**src/rtl/tuple_serializer_if.sv**
```systemverilog
// tuple_serializer_if: tuple input handshake (4 signed words) and serialized word output stream.
// The serializer connects through the slave modport; the tuple generator / sink side uses master.
interface tuple_serializer_if #(
  parameter int WIDTH = 32
);
  logic signed [WIDTH-1:0] _in0;
  logic signed [WIDTH-1:0] _in1;
  logic signed [WIDTH-1:0] _in2;
  logic signed [WIDTH-1:0] _in3;
  logic                    _in_valid;
  logic                    _in_ready;
  logic                    _in_done;
  logic signed [WIDTH-1:0] _out;
  logic                    _out_valid;
  logic                    _out_ready;
  logic                    _out_last;

  modport master (
    output _in0, _in1, _in2, _in3, _in_valid, _in_done, _out_ready,
    input  _in_ready, _out, _out_valid, _out_last
  );

  modport slave (
    input  _in0, _in1, _in2, _in3, _in_valid, _in_done, _out_ready,
    output _in_ready, _out, _out_valid, _out_last
  );
endinterface

```
**src/rtl/tuple_serializer.sv**
```systemverilog
// tuple_serializer: buffers 4-word tuples in a FIFO and replays them one word per cycle.
// Define TUPLE_SERIALIZER_CHECKSUM_EN to add the running _checksum output.
module tuple_serializer #(
  parameter int WIDTH       = 32,
  parameter int DEPTH       = 8,
  parameter int COUNT_WIDTH = 16
) (
  input  logic                   _clock,
  input  logic                   _reset,
  tuple_serializer_if.slave      bus,
  output logic [COUNT_WIDTH-1:0] _count,
  output logic                   _done
`ifdef TUPLE_SERIALIZER_CHECKSUM_EN
  ,
  output logic [WIDTH-1:0]       _checksum
`endif
);

  localparam int AW = $clog2(DEPTH);
  localparam int OW = AW + 1;

  typedef logic [3:0][WIDTH-1:0] tuple_t;
  typedef enum logic [1:0] {IDLE, SEND, DONE} state_e;

  state_e                 state_q, state_d;
  tuple_t                 mem [DEPTH];
  tuple_t                 hold_q, hold_d;
  logic [1:0]             idx_q, idx_d;
  logic [AW-1:0]          wr_ptr_q, wr_ptr_d;
  logic [AW-1:0]          rd_ptr_q, rd_ptr_d;
  logic [OW-1:0]          occ_q, occ_d;
  logic [COUNT_WIDTH-1:0] count_q, count_d;
  logic                   done_seen_q, done_seen_d;
  logic                   push, pop, empty, out_fire;

  // Occupancy counts FIFO entries only; the holding register is one extra tuple of slack.
  assign empty          = (occ_q == '0);
  assign bus._in_ready  = !_reset && (occ_q < OW'(DEPTH)) && (state_q != DONE);
  assign push           = bus._in_valid && bus._in_ready;
  assign bus._out_valid = (state_q == SEND);
  assign bus._out_last  = (state_q == SEND) && (idx_q == 2'd3);
  assign bus._out       = hold_q[idx_q];
  assign out_fire       = bus._out_valid && bus._out_ready;
  assign _count         = count_q;
  assign _done          = (state_q == DONE);

  always_comb begin
    // NOTE: every signal gets a default first so no path leaves it unassigned (no latch).
    state_d     = state_q;
    hold_d      = hold_q;
    idx_d       = idx_q;
    count_d     = count_q;
    done_seen_d = done_seen_q | bus._in_done;
    pop         = 1'b0;
    unique case (state_q)
      IDLE: begin
        if (!empty) begin
          pop     = 1'b1;
          hold_d  = mem[rd_ptr_q];
          idx_d   = 2'd0;
          state_d = SEND;
        end else if (done_seen_q) begin
          state_d = DONE;
        end
      end
      SEND: begin
        if (out_fire) begin
          if (idx_q != 2'd3) begin
            idx_d = idx_q + 2'd1;
          end else begin
            if (count_q != '1) count_d = count_q + COUNT_WIDTH'(1);
            // Back-to-back tuples reload in the same edge so the stream has no bubble.
            if (!empty) begin
              pop    = 1'b1;
              hold_d = mem[rd_ptr_q];
              idx_d  = 2'd0;
            end else begin
              state_d = IDLE;
            end
          end
        end
      end
      DONE:    ;
      default: state_d = IDLE;
    endcase
  end

  always_comb begin
    wr_ptr_d = wr_ptr_q;
    rd_ptr_d = rd_ptr_q;
    occ_d    = occ_q;
    if (push) wr_ptr_d = wr_ptr_q + AW'(1);
    if (pop)  rd_ptr_d = rd_ptr_q + AW'(1);
    if (push && !pop)      occ_d = occ_q + OW'(1);
    else if (pop && !push) occ_d = occ_q - OW'(1);
  end

  always_ff @(posedge _clock) begin
    // NOTE: state registers use non-blocking assignments so all flops update from pre-edge values.
    if (_reset) begin
      state_q     <= IDLE;
      hold_q      <= '0;
      idx_q       <= 2'd0;
      wr_ptr_q    <= '0;
      rd_ptr_q    <= '0;
      occ_q       <= '0;
      count_q     <= '0;
      done_seen_q <= 1'b0;
    end else begin
      state_q     <= state_d;
      hold_q      <= hold_d;
      idx_q       <= idx_d;
      wr_ptr_q    <= wr_ptr_d;
      rd_ptr_q    <= rd_ptr_d;
      occ_q       <= occ_d;
      count_q     <= count_d;
      done_seen_q <= done_seen_d;
    end
  end

  // NOTE: the FIFO storage is not reset; the pointers and occupancy alone define its contents.
  always_ff @(posedge _clock) begin
    if (push) mem[wr_ptr_q] <= {bus._in3, bus._in2, bus._in1, bus._in0};
  end

`ifdef TUPLE_SERIALIZER_CHECKSUM_EN
  logic [WIDTH-1:0] sum_q, sum_d;

  always_comb begin
    sum_d = sum_q;
    if (out_fire) sum_d = sum_q + bus._out;
  end

  always_ff @(posedge _clock) begin
    if (_reset) sum_q <= '0;
    else        sum_q <= sum_d;
  end

  assign _checksum = sum_q;
`endif

endmodule

```
**src/flat_wrapper.sv**
```systemverilog
// flat-port wrapper written by rule: the top's interface ports become plain ports
module tuple_serializer_flat 
#(
  parameter int WIDTH       = 32,
  parameter int DEPTH       = 8,
  parameter int COUNT_WIDTH = 16
)
  (_clock, _reset, _count, _done, bus__in0, bus__in1, bus__in2, bus__in3, bus__in_valid, bus__in_done, bus__out_ready, bus__in_ready, bus__out, bus__out_valid, bus__out_last);
  tuple_serializer_if #(.WIDTH(WIDTH)) bus_i ();
  input  logic _clock;
  input  logic _reset;
  output logic [COUNT_WIDTH-1:0] _count;
  output logic _done;
  input wire logic [$bits(bus_i._in0)-1:0] bus__in0;
  input wire logic [$bits(bus_i._in1)-1:0] bus__in1;
  input wire logic [$bits(bus_i._in2)-1:0] bus__in2;
  input wire logic [$bits(bus_i._in3)-1:0] bus__in3;
  input wire logic [$bits(bus_i._in_valid)-1:0] bus__in_valid;
  input wire logic [$bits(bus_i._in_done)-1:0] bus__in_done;
  input wire logic [$bits(bus_i._out_ready)-1:0] bus__out_ready;
  output wire logic [$bits(bus_i._in_ready)-1:0] bus__in_ready;
  output wire logic [$bits(bus_i._out)-1:0] bus__out;
  output wire logic [$bits(bus_i._out_valid)-1:0] bus__out_valid;
  output wire logic [$bits(bus_i._out_last)-1:0] bus__out_last;
  assign bus_i._in0 = bus__in0;
  assign bus_i._in1 = bus__in1;
  assign bus_i._in2 = bus__in2;
  assign bus_i._in3 = bus__in3;
  assign bus_i._in_valid = bus__in_valid;
  assign bus_i._in_done = bus__in_done;
  assign bus_i._out_ready = bus__out_ready;
  assign bus__in_ready = bus_i._in_ready;
  assign bus__out = bus_i._out;
  assign bus__out_valid = bus_i._out_valid;
  assign bus__out_last = bus_i._out_last;
  tuple_serializer #(.WIDTH(WIDTH), .DEPTH(DEPTH), .COUNT_WIDTH(COUNT_WIDTH)) u_core (._clock(_clock), ._reset(_reset), .bus(bus_i), ._count(_count), ._done(_done));
endmodule
```
**config.mk**
```make
export PLATFORM = ihp-sg13g2
export DESIGN_NAME = tuple_serializer_flat
export DESIGN_NICKNAME = d
export VERILOG_FILES = /design/src/rtl/tuple_serializer_if.sv /design/src/rtl/tuple_serializer.sv /design/src/flat_wrapper.sv
export SDC_FILE = /design/constraint.sdc
export NUM_CORES = 1
export LEC_CHECK = 0
export BUFFER_PORTS_ARGS = -buffer_cell sg13g2_buf_2
export CAP_MARGIN = 0
export CORE_UTILIZATION = 30
export CTS_CLUSTER_DIAMETER = 60
export DETAILED_ROUTE_END_ITERATION = 7
export GPL_TIMING_DRIVEN = 0
export HOLD_SLACK_MARGIN = 0.05
export PLACE_DENSITY = 0.49
export SKIP_CTS_REPAIR_TIMING = 1
export SLEW_MARGIN = 40
export SYNTH_ARGS = -nofsm -noshare
export SYNTH_HDL_FRONTEND = slang
export SYNTH_SLANG_ARGS = --single-unit
```
**constraint.sdc**
```tcl
create_clock -name _clock -period 1.4 [get_ports _clock]
set_input_delay 0.14 -clock _clock [delete_from_list [all_inputs] [get_ports _clock]]
set_output_delay 0.14 -clock _clock [all_outputs]
set_load 0.02 [all_outputs]
```
**ihp-sg13g2_excerpts/config.mk**
```make
# Some lines of ihp-sg13g2/config.mk
# The design's config.mk overrides what is set with ?=.
export DONT_USE_CELLS += \
sg13g2_lgcp_1 \
sg13g2_sighold \
sg13g2_slgcp_1 \
sg13g2_dfrbp_2
export CORE_MARGIN ?= 17.5
export PLACE_DENSITY ?= 0.65
export MIN_ROUTING_LAYER    ?= Metal2
export MAX_ROUTING_LAYER    ?= Metal5
```
**ihp-sg13g2_excerpts/tech.lef**
```lef
# Some lines of ihp-sg13g2/lef/sg13g2_tech.lef
LAYER Metal1
  TYPE ROUTING ;
  DIRECTION HORIZONTAL ;
  PITCH 0.42 ;
  WIDTH 0.16 ;
END Metal1
LAYER Metal2
  TYPE ROUTING ;
  DIRECTION VERTICAL ;
  PITCH 0.48 ;
  WIDTH 0.20 ;
END Metal2
LAYER Metal3
  TYPE ROUTING ;
  DIRECTION HORIZONTAL ;
  PITCH 0.42 ;
  WIDTH 0.20 ;
END Metal3
LAYER Metal4
  TYPE ROUTING ;
  DIRECTION VERTICAL ;
  PITCH 0.48 ;
  WIDTH 0.20 ;
END Metal4
LAYER Metal5
  TYPE ROUTING ;
  DIRECTION HORIZONTAL ;
  PITCH 0.42 ;
  WIDTH 0.20 ;
END Metal5
# Some lines of ihp-sg13g2/lef/sg13g2_stdcell.lef
SITE CoreSite
  CLASS CORE ;
  SIZE 0.48 BY 3.78 ;
END CoreSite
```
**ihp-sg13g2_excerpts/setRC.tcl**
```tcl
# Some lines of ihp-sg13g2/setRC.tcl
# Resistance in kohm and capacitance in pF, per um of wire. Final timing uses extracted values instead.
set_layer_rc -layer Metal2 -resistance 2.53519E-03 -capacitance 1.69121E-04
set_layer_rc -layer Metal3 -resistance 1.54329E-03 -capacitance 1.82832E-04
set_layer_rc -layer Metal4 -resistance 6.31424E-04 -capacitance 1.66454E-04
set_layer_rc -layer Metal5 -resistance 6.84051E-04 -capacitance 8.57431E-05
set_wire_rc -signal -resistance 2.07259E-03 -capacitance 1.73072E-04
set_wire_rc -clock -resistance 2.48603E-03 -capacitance 1.44812E-04
```
**ihp-sg13g2_excerpts/cells.lib**
```liberty
/* An excerpt, not the whole library; the values are those that the flow read. Cells: for some kinds
   of gate, the type with the most total area after synthesis. Some cells of the worst setup path
   after layout are included. Delay tables are given for some arcs of that path, cut to the rows and
   columns near its slews and loads. Of an arc's conditions, only those that set its delay on the
   path are kept. Other cells, attributes and tables are omitted. */
/* ihp-sg13g2/lib/sg13g2_stdcell_typ_1p20V_25C.lib */
library (sg13g2_stdcell_typ_1p20V_25C) {
  delay_model : table_lookup;
  capacitive_load_unit (1,pf);
  leakage_power_unit : "1pW";
  time_unit : "1ns";
  voltage_unit : "1V";
  input_threshold_pct_fall : 50;
  input_threshold_pct_rise : 50;
  nom_temperature : 25;
  nom_voltage : 1.2;
  output_threshold_pct_fall : 50;
  output_threshold_pct_rise : 50;
  slew_lower_threshold_pct_fall : 20;
  slew_lower_threshold_pct_rise : 20;
  slew_upper_threshold_pct_fall : 80;
  slew_upper_threshold_pct_rise : 80;
  operating_conditions (sg13g2_stdcell_typ_1p20V_25C) {
    process : 1;
    temperature : 25;
    voltage : 1.2;
  }
  lu_table_template (TIMING_DELAY_7x7ds1) {
    variable_1 : input_net_transition;
    variable_2 : total_output_net_capacitance;
  }
  cell (sg13g2_a21oi_1) {
    area : 9.072;
    cell_leakage_power : 114.477;
    pin (Y) {
      direction : "output";
      function : "!((A1*A2)+B1)";
      timing () {
        related_pin : "A2";
        timing_sense : negative_unate;
        timing_type : combinational;
        cell_fall (TIMING_DELAY_7x7ds1) {
          index_1 ("0.3294, 0.6408");
          index_2 ("0.001, 0.0234");
          values ( \
            "0.117786, 0.261257", \
            "0.153592, 0.344823" \
          );
        }
      }
    }
    pin (A1) {
      direction : "input";
      capacitance : 0.00301392;
      rise_capacitance : 0.00298592;
      fall_capacitance : 0.00304192;
    }
    pin (A2) {
      direction : "input";
      capacitance : 0.00304949;
      rise_capacitance : 0.00309582;
      fall_capacitance : 0.00300316;
    }
    pin (B1) {
      direction : "input";
      capacitance : 0.00287829;
      rise_capacitance : 0.0029488;
      fall_capacitance : 0.00280779;
    }
  }
  cell (sg13g2_buf_2) {
    area : 9.072;
    pin (X) {
      direction : "output";
      function : "A";
      timing () {
        related_pin : "A";
        timing_sense : positive_unate;
        timing_type : combinational;
        cell_rise (TIMING_DELAY_7x7ds1) {
          index_1 ("0.0186, 0.0966, 0.174, 0.3294");
          index_2 ("0.001, 0.0468");
          values ( \
            "0.0560683, 0.126202", \
            "0.0935084, 0.164723", \
            "0.117733, 0.190429", \
            "0.152792, 0.229717" \
          );
        }
      }
    }
    pin (A) {
      direction : "input";
      capacitance : 0.00261926;
      rise_capacitance : 0.002663;
      fall_capacitance : 0.00257552;
    }
  }
  cell (sg13g2_buf_4) {
    area : 14.5152;
    pin (X) {
      direction : "output";
      function : "A";
      timing () {
        related_pin : "A";
        timing_sense : positive_unate;
        timing_type : combinational;
        cell_rise (TIMING_DELAY_7x7ds1) {
          index_1 ("0.0186, 0.0966");
          index_2 ("0.001, 0.0936, 0.156, 0.2592");
          values ( \
            "0.0708627, 0.146472, 0.190494, 0.262318", \
            "0.112562, 0.189354, 0.233147, 0.305124" \
          );
        }
      }
    }
    pin (A) {
      direction : "input";
      capacitance : 0.00370215;
      rise_capacitance : 0.0038592;
      fall_capacitance : 0.00354511;
    }
  }
  cell (sg13g2_buf_8) {
    area : 23.5872;
    cell_leakage_power : 692.69;
    pin (X) {
      direction : "output";
      function : "A";
    }
    pin (A) {
      direction : "input";
      capacitance : 0.00856578;
      rise_capacitance : 0.00870885;
      fall_capacitance : 0.00842272;
    }
  }
  cell (sg13g2_dfrbpq_1) {
    area : 48.9888;
    cell_leakage_power : 510.516;
    pin (Q) {
      direction : "output";
      function : "IQ";
      timing () {
        related_pin : "CLK";
        timing_sense : non_unate;
        timing_type : rising_edge;
        cell_rise (TIMING_DELAY_7x7ds1) {
          index_1 ("0.0186, 0.0966");
          index_2 ("0.001, 0.0234");
          values ( \
            "0.156312, 0.221556", \
            "0.193883, 0.259702" \
          );
        }
      }
    }
    pin (CLK) {
      direction : "input";
      capacitance : 0.00276968;
      rise_capacitance : 0.00296935;
      fall_capacitance : 0.00253673;
    }
    pin (D) {
      direction : "input";
      capacitance : 0.00141962;
      rise_capacitance : 0.00140953;
      fall_capacitance : 0.00142972;
    }
    pin (RESET_B) {
      direction : "input";
      capacitance : 0.00508666;
      rise_capacitance : 0.00509659;
      fall_capacitance : 0.00507838;
    }
    ff (IQ,IQN) {
      clear : "RESET_B'";
      clocked_on : "CLK";
      next_state : "D";
    }
  }
  cell (sg13g2_mux2_1) {
    area : 18.144;
    cell_leakage_power : 246.339;
    pin (X) {
      direction : "output";
      function : "(!S*A0)+(S*A1)";
    }
    pin (A0) {
      direction : "input";
      capacitance : 0.00278055;
      rise_capacitance : 0.00282301;
      fall_capacitance : 0.00273808;
    }
    pin (A1) {
      direction : "input";
      capacitance : 0.00288461;
      rise_capacitance : 0.0029269;
      fall_capacitance : 0.00284232;
    }
    pin (S) {
      direction : "input";
      capacitance : 0.00505031;
      rise_capacitance : 0.00509659;
      fall_capacitance : 0.00500403;
    }
  }
  cell (sg13g2_mux4_1) {
    area : 38.1024;
    pin (X) {
      direction : "output";
      function : "(A0*(!S0*!S1))+(A1*(S0*!S1))+(A2*(!S0*S1))+(A3*(S0*S1))";
      timing () {
        related_pin : "S0";
        timing_sense : negative_unate;
        timing_type : combinational;
        when : "(A2 * !A3 * S1)";
        cell_fall (TIMING_DELAY_7x7ds1) {
          index_1 ("0.0966, 0.174");
          index_2 ("0.001, 0.0234");
          values ( \
            "0.234428, 0.315231", \
            "0.259685, 0.3404" \
          );
        }
      }
    }
    pin (A0) {
      direction : "input";
      capacitance : 0.0027824;
      rise_capacitance : 0.00282588;
      fall_capacitance : 0.00273892;
    }
    pin (A1) {
      direction : "input";
      capacitance : 0.00275974;
      rise_capacitance : 0.00280055;
      fall_capacitance : 0.00271894;
    }
    pin (A2) {
      direction : "input";
      capacitance : 0.00278105;
      rise_capacitance : 0.0028228;
      fall_capacitance : 0.0027393;
    }
    pin (A3) {
      direction : "input";
      capacitance : 0.00284281;
      rise_capacitance : 0.00288339;
      fall_capacitance : 0.00280222;
    }
    pin (S0) {
      direction : "input";
      capacitance : 0.00824878;
      rise_capacitance : 0.00983066;
      fall_capacitance : 0.0066669;
    }
    pin (S1) {
      direction : "input";
      capacitance : 0.00501805;
      rise_capacitance : 0.0050733;
      fall_capacitance : 0.0049628;
    }
  }
  cell (sg13g2_o21ai_1) {
    area : 9.072;
    cell_leakage_power : 126.64;
    pin (Y) {
      direction : "output";
      function : "!((A1+A2)*B1)";
      timing () {
        related_pin : "A1";
        timing_sense : negative_unate;
        timing_type : combinational;
        cell_rise (TIMING_DELAY_7x7ds1) {
          index_1 ("0.0186, 0.0966");
          index_2 ("0.039, 0.0648");
          values ( \
            "0.330984, 0.508018", \
            "0.363672, 0.540956" \
          );
        }
      }
    }
    pin (A1) {
      direction : "input";
      capacitance : 0.00337155;
      rise_capacitance : 0.00346418;
      fall_capacitance : 0.00327892;
    }
    pin (A2) {
      direction : "input";
      capacitance : 0.0033406;
      rise_capacitance : 0.00352754;
      fall_capacitance : 0.00315366;
    }
    pin (B1) {
      direction : "input";
      capacitance : 0.00320963;
      rise_capacitance : 0.00329962;
      fall_capacitance : 0.00311964;
    }
  }
}
```
## After elaboration in Yosys (flattened, before gate mapping)

Memory sizes are Yosys's and may differ from the RTL's. A register that Yosys moved wholly into a read port is not among the register bits.
Index checks and enable logic that the tools add are counted.
W data, S select, Z words.

| storage, ports and cells | value |
|---|---|
| flip-flop bits (word level) | 159 |
| memory bits (writable) | 1,024 |
| bits of input ports | 133 |
| memories | 1 |

Memory list:

| memory | words | bits a word | read ports | clocked after Yosys merged registers in | wr ports | RTL line | source |
|---|---|---|---|---|---|---|---|
| u_core.mem | 8 | 128 | 1 | 1 | 1 | tuple_serializer.sv:26 | `tuple_t mem [DEPTH];` |

| cells by class | value |
|---|---|
| $add $sub $neg | 6 |
| order comparisons | 2 |
| equality and inequality tests | 10 |
| muxes and demuxes | 26 |
| bitwise gates (word level) | 3 |
| reduce and logical (&&, ||, !) cells | 18 |

Operator list:

| kind | number |
|---|---|
| $mux W128 | 3 |
| $pmux W128 S2 | 1 |
| $bmux W32 S2 | 1 |
| $mux W32 | 1 |
| $add A16 B1 Y16 const B | 1 |
| $mux W2 | 8 |
| $ne A16 B16 Y1 const B | 1 |
| $ne A2 B2 Y1 const B | 5 |
| $mux W4 | 2 |
| $logic_and A1 B1 Y1 | 7 |
| $add A3 B1 Y3 const B | 2 |
| $mux W3 | 2 |
| $pmux W2 S3 | 1 |
| $mux W1 | 5 |
| $reduce_and A5 Y1 | 1 |
| $add A4 B1 Y4 const B | 1 |
| $eq A2 B2 Y1 const B | 2 |
| $logic_not A4 Y1 | 1 |
| $lt A4 B4 Y1 const B | 1 |
| $pmux W2 S2 | 1 |
| $reduce_and A4 Y1 | 1 |
| $reduce_bool A2 Y1 | 2 |
| $sub A4 B1 Y4 const B | 1 |
| $logic_not A1 Y1 | 3 |
| 10 further kinds | 11 |

## Longest topological paths before layout

| logic depth | value |
|---|---|
| depth after elaboration | 8 |
| mapped depth | 10 |
| mapped depth without buffers | 5 |

## Worst setup path before layout

Ideal clock, no wire load.

| timing path | value |
|---|---|
| kind | register to register |
| start | register u_core.state_q[0] |
| end | memory u_core.mem[3][100] in the netlist's numbering |
| arrival time | 1.214 ns |
| data required time | 1.278 ns |
| path slack | 0.064 ns |
| stages on the path, launching flop included | 11 |
| path buffers | 5 |
| clock period less this slack | 1.336 ns |
| cell sequence | dfrbpq_1 -> buf_16 -> nor2b_2 -> nor4_2 -> buf_8 -> nand3_1 -> nor2_2 -> buf_8 -> buf_16 -> buf_16 -> mux2_1 |

| on the way | value |
|---|---|
| cells in the longest elaborated chain, start to end | 5 |

RTL lines:

| what | RTL line | source |
|---|---|---|
| from (decl) | tuple_serializer.sv:25 | `state_e state_q, state_d;` |
| from (signal assigned) | tuple_serializer.sv:110 | `state_q <= state_d;` |
| $ne A2 B2 Y1 | tuple_serializer.sv:38 | `assign bus._in_ready = !_reset && (occ_q < OW'(DEPTH)) && (state_q != DONE);` |
| $logic_and A1 B1 Y1 | tuple_serializer.sv:38 |  |
| $logic_and A1 B1 Y1 | tuple_serializer.sv:39 | `assign push = bus._in_valid && bus._in_ready;` |
| $mux W1 | tuple_serializer.sv:123 | `if (push) mem[wr_ptr_q] <= {bus._in3, bus._in2, bus._in1, bus._in0};` |
| $mux W1 (not written as such) | tuple_serializer.sv:123 |  |
| to (decl) | tuple_serializer.sv:26 |  |

No other way between the ends.

## The excerpt's cells in the synthesized netlist

Instances and area:

| cell | number | total area (um2) |
|---|---|---|
| dfrbpq_1 | 1,186 | 58,100.7 |
| mux2_1 | 1,026 | 18,615.7 |
| mux4_1 | 288 | 10,973.5 |
| o21ai_1 | 264 | 2,395.0 |
| buf_8 | 88 | 2,075.7 |
| a21oi_1 | 143 | 1,297.3 |
| buf_4 | 43 | 624.2 |
| buf_2 | 60 | 544.3 |
| types not in the excerpt (27) | 488 | 4,668.4 |
| all cells | 3,586 | 99,294.8 |

## Worst setup path after layout, arc by arc

Extracted parasitics: loads include the wires, and delays are computed at the effective capacitance, not at the whole load.

| launch | value |
|---|---|
| kind | register to register |
| clock arrival at the launching flip-flop | 0.4453 ns |

Arc by arc:

| cell | timing arc | transitions | wire delay to the input (ns) | input transition (ns) | fanout | output load (pF) | cell delay (ns) | output arrival (ns) |
|---|---|---|---|---|---|---|---|---|
| dfrbpq_1 | CLK->Q | rise->rise | 0.0000 | 0.0247 | 1 | 0.0074 | 0.1778 | 0.6231 |
| buf_4 | A->X | rise->rise | 0.0001 | 0.0401 | 4 | 0.0510 | 0.1225 | 0.7457 |
| buf_4 | A->X | rise->rise | 0.0016 | 0.0657 | 7 | 0.0938 | 0.1712 | 0.9184 |
| buf_2 | A->X | rise->rise | 0.0026 | 0.1049 | 3 | 0.0343 | 0.1477 | 1.0687 |
| buf_4 | A->X | rise->rise | 0.0002 | 0.0803 | 8 | 0.1071 | 0.1892 | 1.2581 |
| mux4_1 | S0->X | rise->fall | 0.0005 | 0.1182 | 1 | 0.0036 | 0.2508 | 1.5094 |
| o21ai_1 | A1->Y | fall->rise | 0.0000 | 0.0402 | 1 | 0.0392 | 0.3406 | 1.8501 |
| a21oi_1 | A2->Y | rise->fall | 0.0022 | 0.4086 | 1 | 0.0053 | 0.1569 | 2.0092 |

| at the end point | value |
|---|---|
| arrival time | 2.0093 ns |
| data required time | 1.7043 ns |
| path slack | -0.3050 ns |

==> impl_metrics.toml <==
[clock_network]
clock_sink_count = 1186
root_buffer = "buf_16"
clock_latency_ps = 450
cts_buffer_depth = 4
path_clk_slew_ps = 30
cts.htree.levels = 5
cts_buffers = 225
cts_tree = "built"

[yosys]
synth.top_cells.by_area = "dfrbpq_1, mux2_1, mux4_1"
synth.cell_area_mm2 = 0.0993
synth.distinct_cells = 35
synthCells = 3586
ys_seq_area_share_pct = 58.5
ys_ff_latch = 1186
yosysTopAreaCell = "dfrbpq_1"
avgSynthCellArea_um2 = 27.7
ys.flop_type = "dfrbpq_1"
yosysWarnings = 1
synth_top_cell_area_share_pct = 58.5

[global_route]
antenna_found_initial = 5
grt_usage_pct = 7.96
grt_pass1_wl_um = 322000
grt_pass1_vias = 35400
grt_max_degree = 17
grt_overflow = 0

[hold_path]
hold_start = "bus__in2[19]"
hold_path.class = "in2reg"
min_path_cells = 2
hold_end = "u_core.mem[7][83]"

[outcome]
status = "finished, violations left"
failed_checks = "fanout limit, setup timing"

[floorplan]
n_tap_cell = 0
ioPinCount = 185
initial_core_util_pct = 30.3
die_x_um = 610
core_mm2 = 0.328
dieArea_mm2 = 0.372
num_rows = 151
dieHeight_um = 610

[timing]
slew_violations = 0
clock_skew_ps = 22.1
worst_slack_ps = -305
post-route-period-util_pct = 122
max_slew.worst_pin.slew_ps = 441
relSlewSlack_pct = 82.4
rsz0062_at_grt = "yes"
final-hold-violation-count = 0
setup_viol = 1040
drv_fanout = 1
fin_crit_ps = 1700
clock.fmax_ghz = 0.587
fin_setup_tns_ps = -153470

[setup_path]
cp.required_ps = 1700
crit_path_start_kind = "register"
arrival_ps = 2010
ff2ff_path_depth = 7
worstSetupPathDepth = 7
cp_max_fo = 8
crit_type = "reg2reg"
critPathBufInv = 4
slowest_stage = "o21ai_1"
rr_endpoint = "u_core.hold_q[110]"
endpoint_kind = "register"
cp_common_cell = "buf_4"
critPathTopFamily = "buffers and inverters"
r2r_setup_slack_ps = -300
cp_cell_sequence = "buf_4 > buf_4 > buf_2 > buf_4 > mux4_1 > o21ai_1 > a21oi_1"
max_stage_delay_ps = 340

[cells_and_area]
num-nets-final = 5627
drive_above_1_share_pct = 14.1
syn_to_final_growth_pct = 29.6
layoutNonFillerInstCount = 5606
nFillCells = 19200
multi_input_area_mm2 = 0.0357
regArea_mm2 = 0.0581

[detailed_routing]
dr.pass1.iters = 5
wire_per_inst_um = 41.9
wl_metal2_um = 119000
via_per_inst = 5.79
postRouteAntennaNets = 0
wl_metal3_um = 113000
wl_metal4_um = 2460
highest_layer = "Metal5"
route.vias.total = 32500
drcViolationCount = 0
drt_iter0_drc = 1233
wl_um = 235000

[power_and_ir_drop]
power_density_mw_per_mm2 = 894
ir_drop_v = 0.0166
p_leak_nw = 13500

[place]
hpwl_um = 178000
gp_congestion = 0.463
io_buffers = 54
post-place-cells = 5061

[flow_run]
cap_violations = 0
-- sequential cells by signal, summed over array words and instances (netlist names), named ones only --
signal and count:
u_core._count 16, u_core.idx_q 2, u_core.done_seen_q 1, u_core.state_q 2, u_core.hold_q 128, u_core.mem 1024
u_core.rd_ptr_q 3, u_core.occ_q 4, u_core.wr_ptr_q 3
-- through the flow --
stage / cell area, um2 / setup slack (ps) / util, % / power [mW] / hold WS, ps
after floorplan: 108000 / 64.1 / - / 68.0 / 248
after global placement: 108000 / -668 / 33.0 / 74.7 / 296
after detailed placement: 110000 / -1160 / 33.5 / 75.4 / 298
after CTS: 122000 / -1180 / 37.2 / 114 / -250
after global routing: 129000 / -423 / 39.2 / 119 / -52.7
final: 129000 / -305 / 39.2 / 115 / 11.2
-- layout by cell type (no fill, tap or decap), types with 2 or more instances in the layout --
cell type / instances
a21oi_1: 143
a22oi_1: 2
and2_1: 5
buf_1: 310
buf_16: 318
buf_2: 148
buf_4: 87
buf_8: 179
dfrbpq_1: 1183
dfrbpq_2: 3
dlygate4sd3_1: 131
inv_1: 44
inv_2: 39
inv_4: 8
mux2_1: 1026
mux4_1: 288
nand2_1: 11
nand2b_1: 131
nand3_1: 11
nand3b_1: 3
nand4_1: 5
nor2_1: 31
nor2_2: 3
nor2b_1: 3
nor3_1: 12
nor3_2: 2
nor4_2: 4
o21ai_1: 264
or4_1: 4
tiehi: 1186
xnor2_1: 8
xor2_1: 6
-- synth_stat cells, drive strengths merged (11+ instances only) --
| cell type | number |
|---|---|
| nor2 | 34 |
| mux2 | 1026 |
| inv | 11 |
| buf | 419 |
| o21ai | 264 |
| nand2b | 131 |
| nand3 | 11 |
| nor3 | 14 |
| nand2 | 12 |
| dfrbpq | 1186 |
| mux4 | 288 |
| a21oi | 143 |
-- where the power goes --
group | switching (mW) | total [mW] | internal (mW)
combinational | 9.50 | 19.6 | 10.1
clock | 12.3 | 38.5 | 26.3
sequential | 2.35 | 56.8 | 54.5
-- area by class of cell --
type                            count  share of cell area, %
Antenna cell                        1                0.00423
Timing Repair Buffer              497                   6.02
Multi-Input combinational cell   1969                   27.7
Tie cell                         1186                   6.69
Clock buffer                      258                   8.84
Sequential cell                  1186                   45.2
Inverter                           11                 0.0465
Buffer                            418                   5.07
Clock inverter                     80                  0.427
-- routing by layer --
metal,vias up,global-route usage [%]
Metal2,15000,17.8
Metal4,10,0.118
Metal5,-,0.0689
Metal1,17100,-
Metal3,265,14.1
-- worst max path at each step --
stage / to / slack [ps]
detailed placement: u_core.mem[2][124] / -1160
global placement: u_core.hold_q[26] / -670
CTS: u_core.mem[2][124] / -1180
global route: u_core.mem[3][83] / -420
finish: u_core.hold_q[110] / -300
floorplan: u_core.mem[3][100] / 60
-- logic make-up (layout without fill, tap and decap cells) --
logic type | after synthesis | after routing | share of synthesized area, %
muxes | 1314 | 1314 | 29.8
DFF | 1186 | 1186 | 58.5
buffers and inverters | 430 | 1264 | 5.57
AOI/OAI and AO/OA | 411 | 411 | 3.77
and+or+nand+nor | 230 | 230 | 2.14
xor gates and xnor gates | 14 | 14 | 0.205
other | 1 | 1187 | 0.00731
No activity file was read; power rests on OpenSTA's default activity.
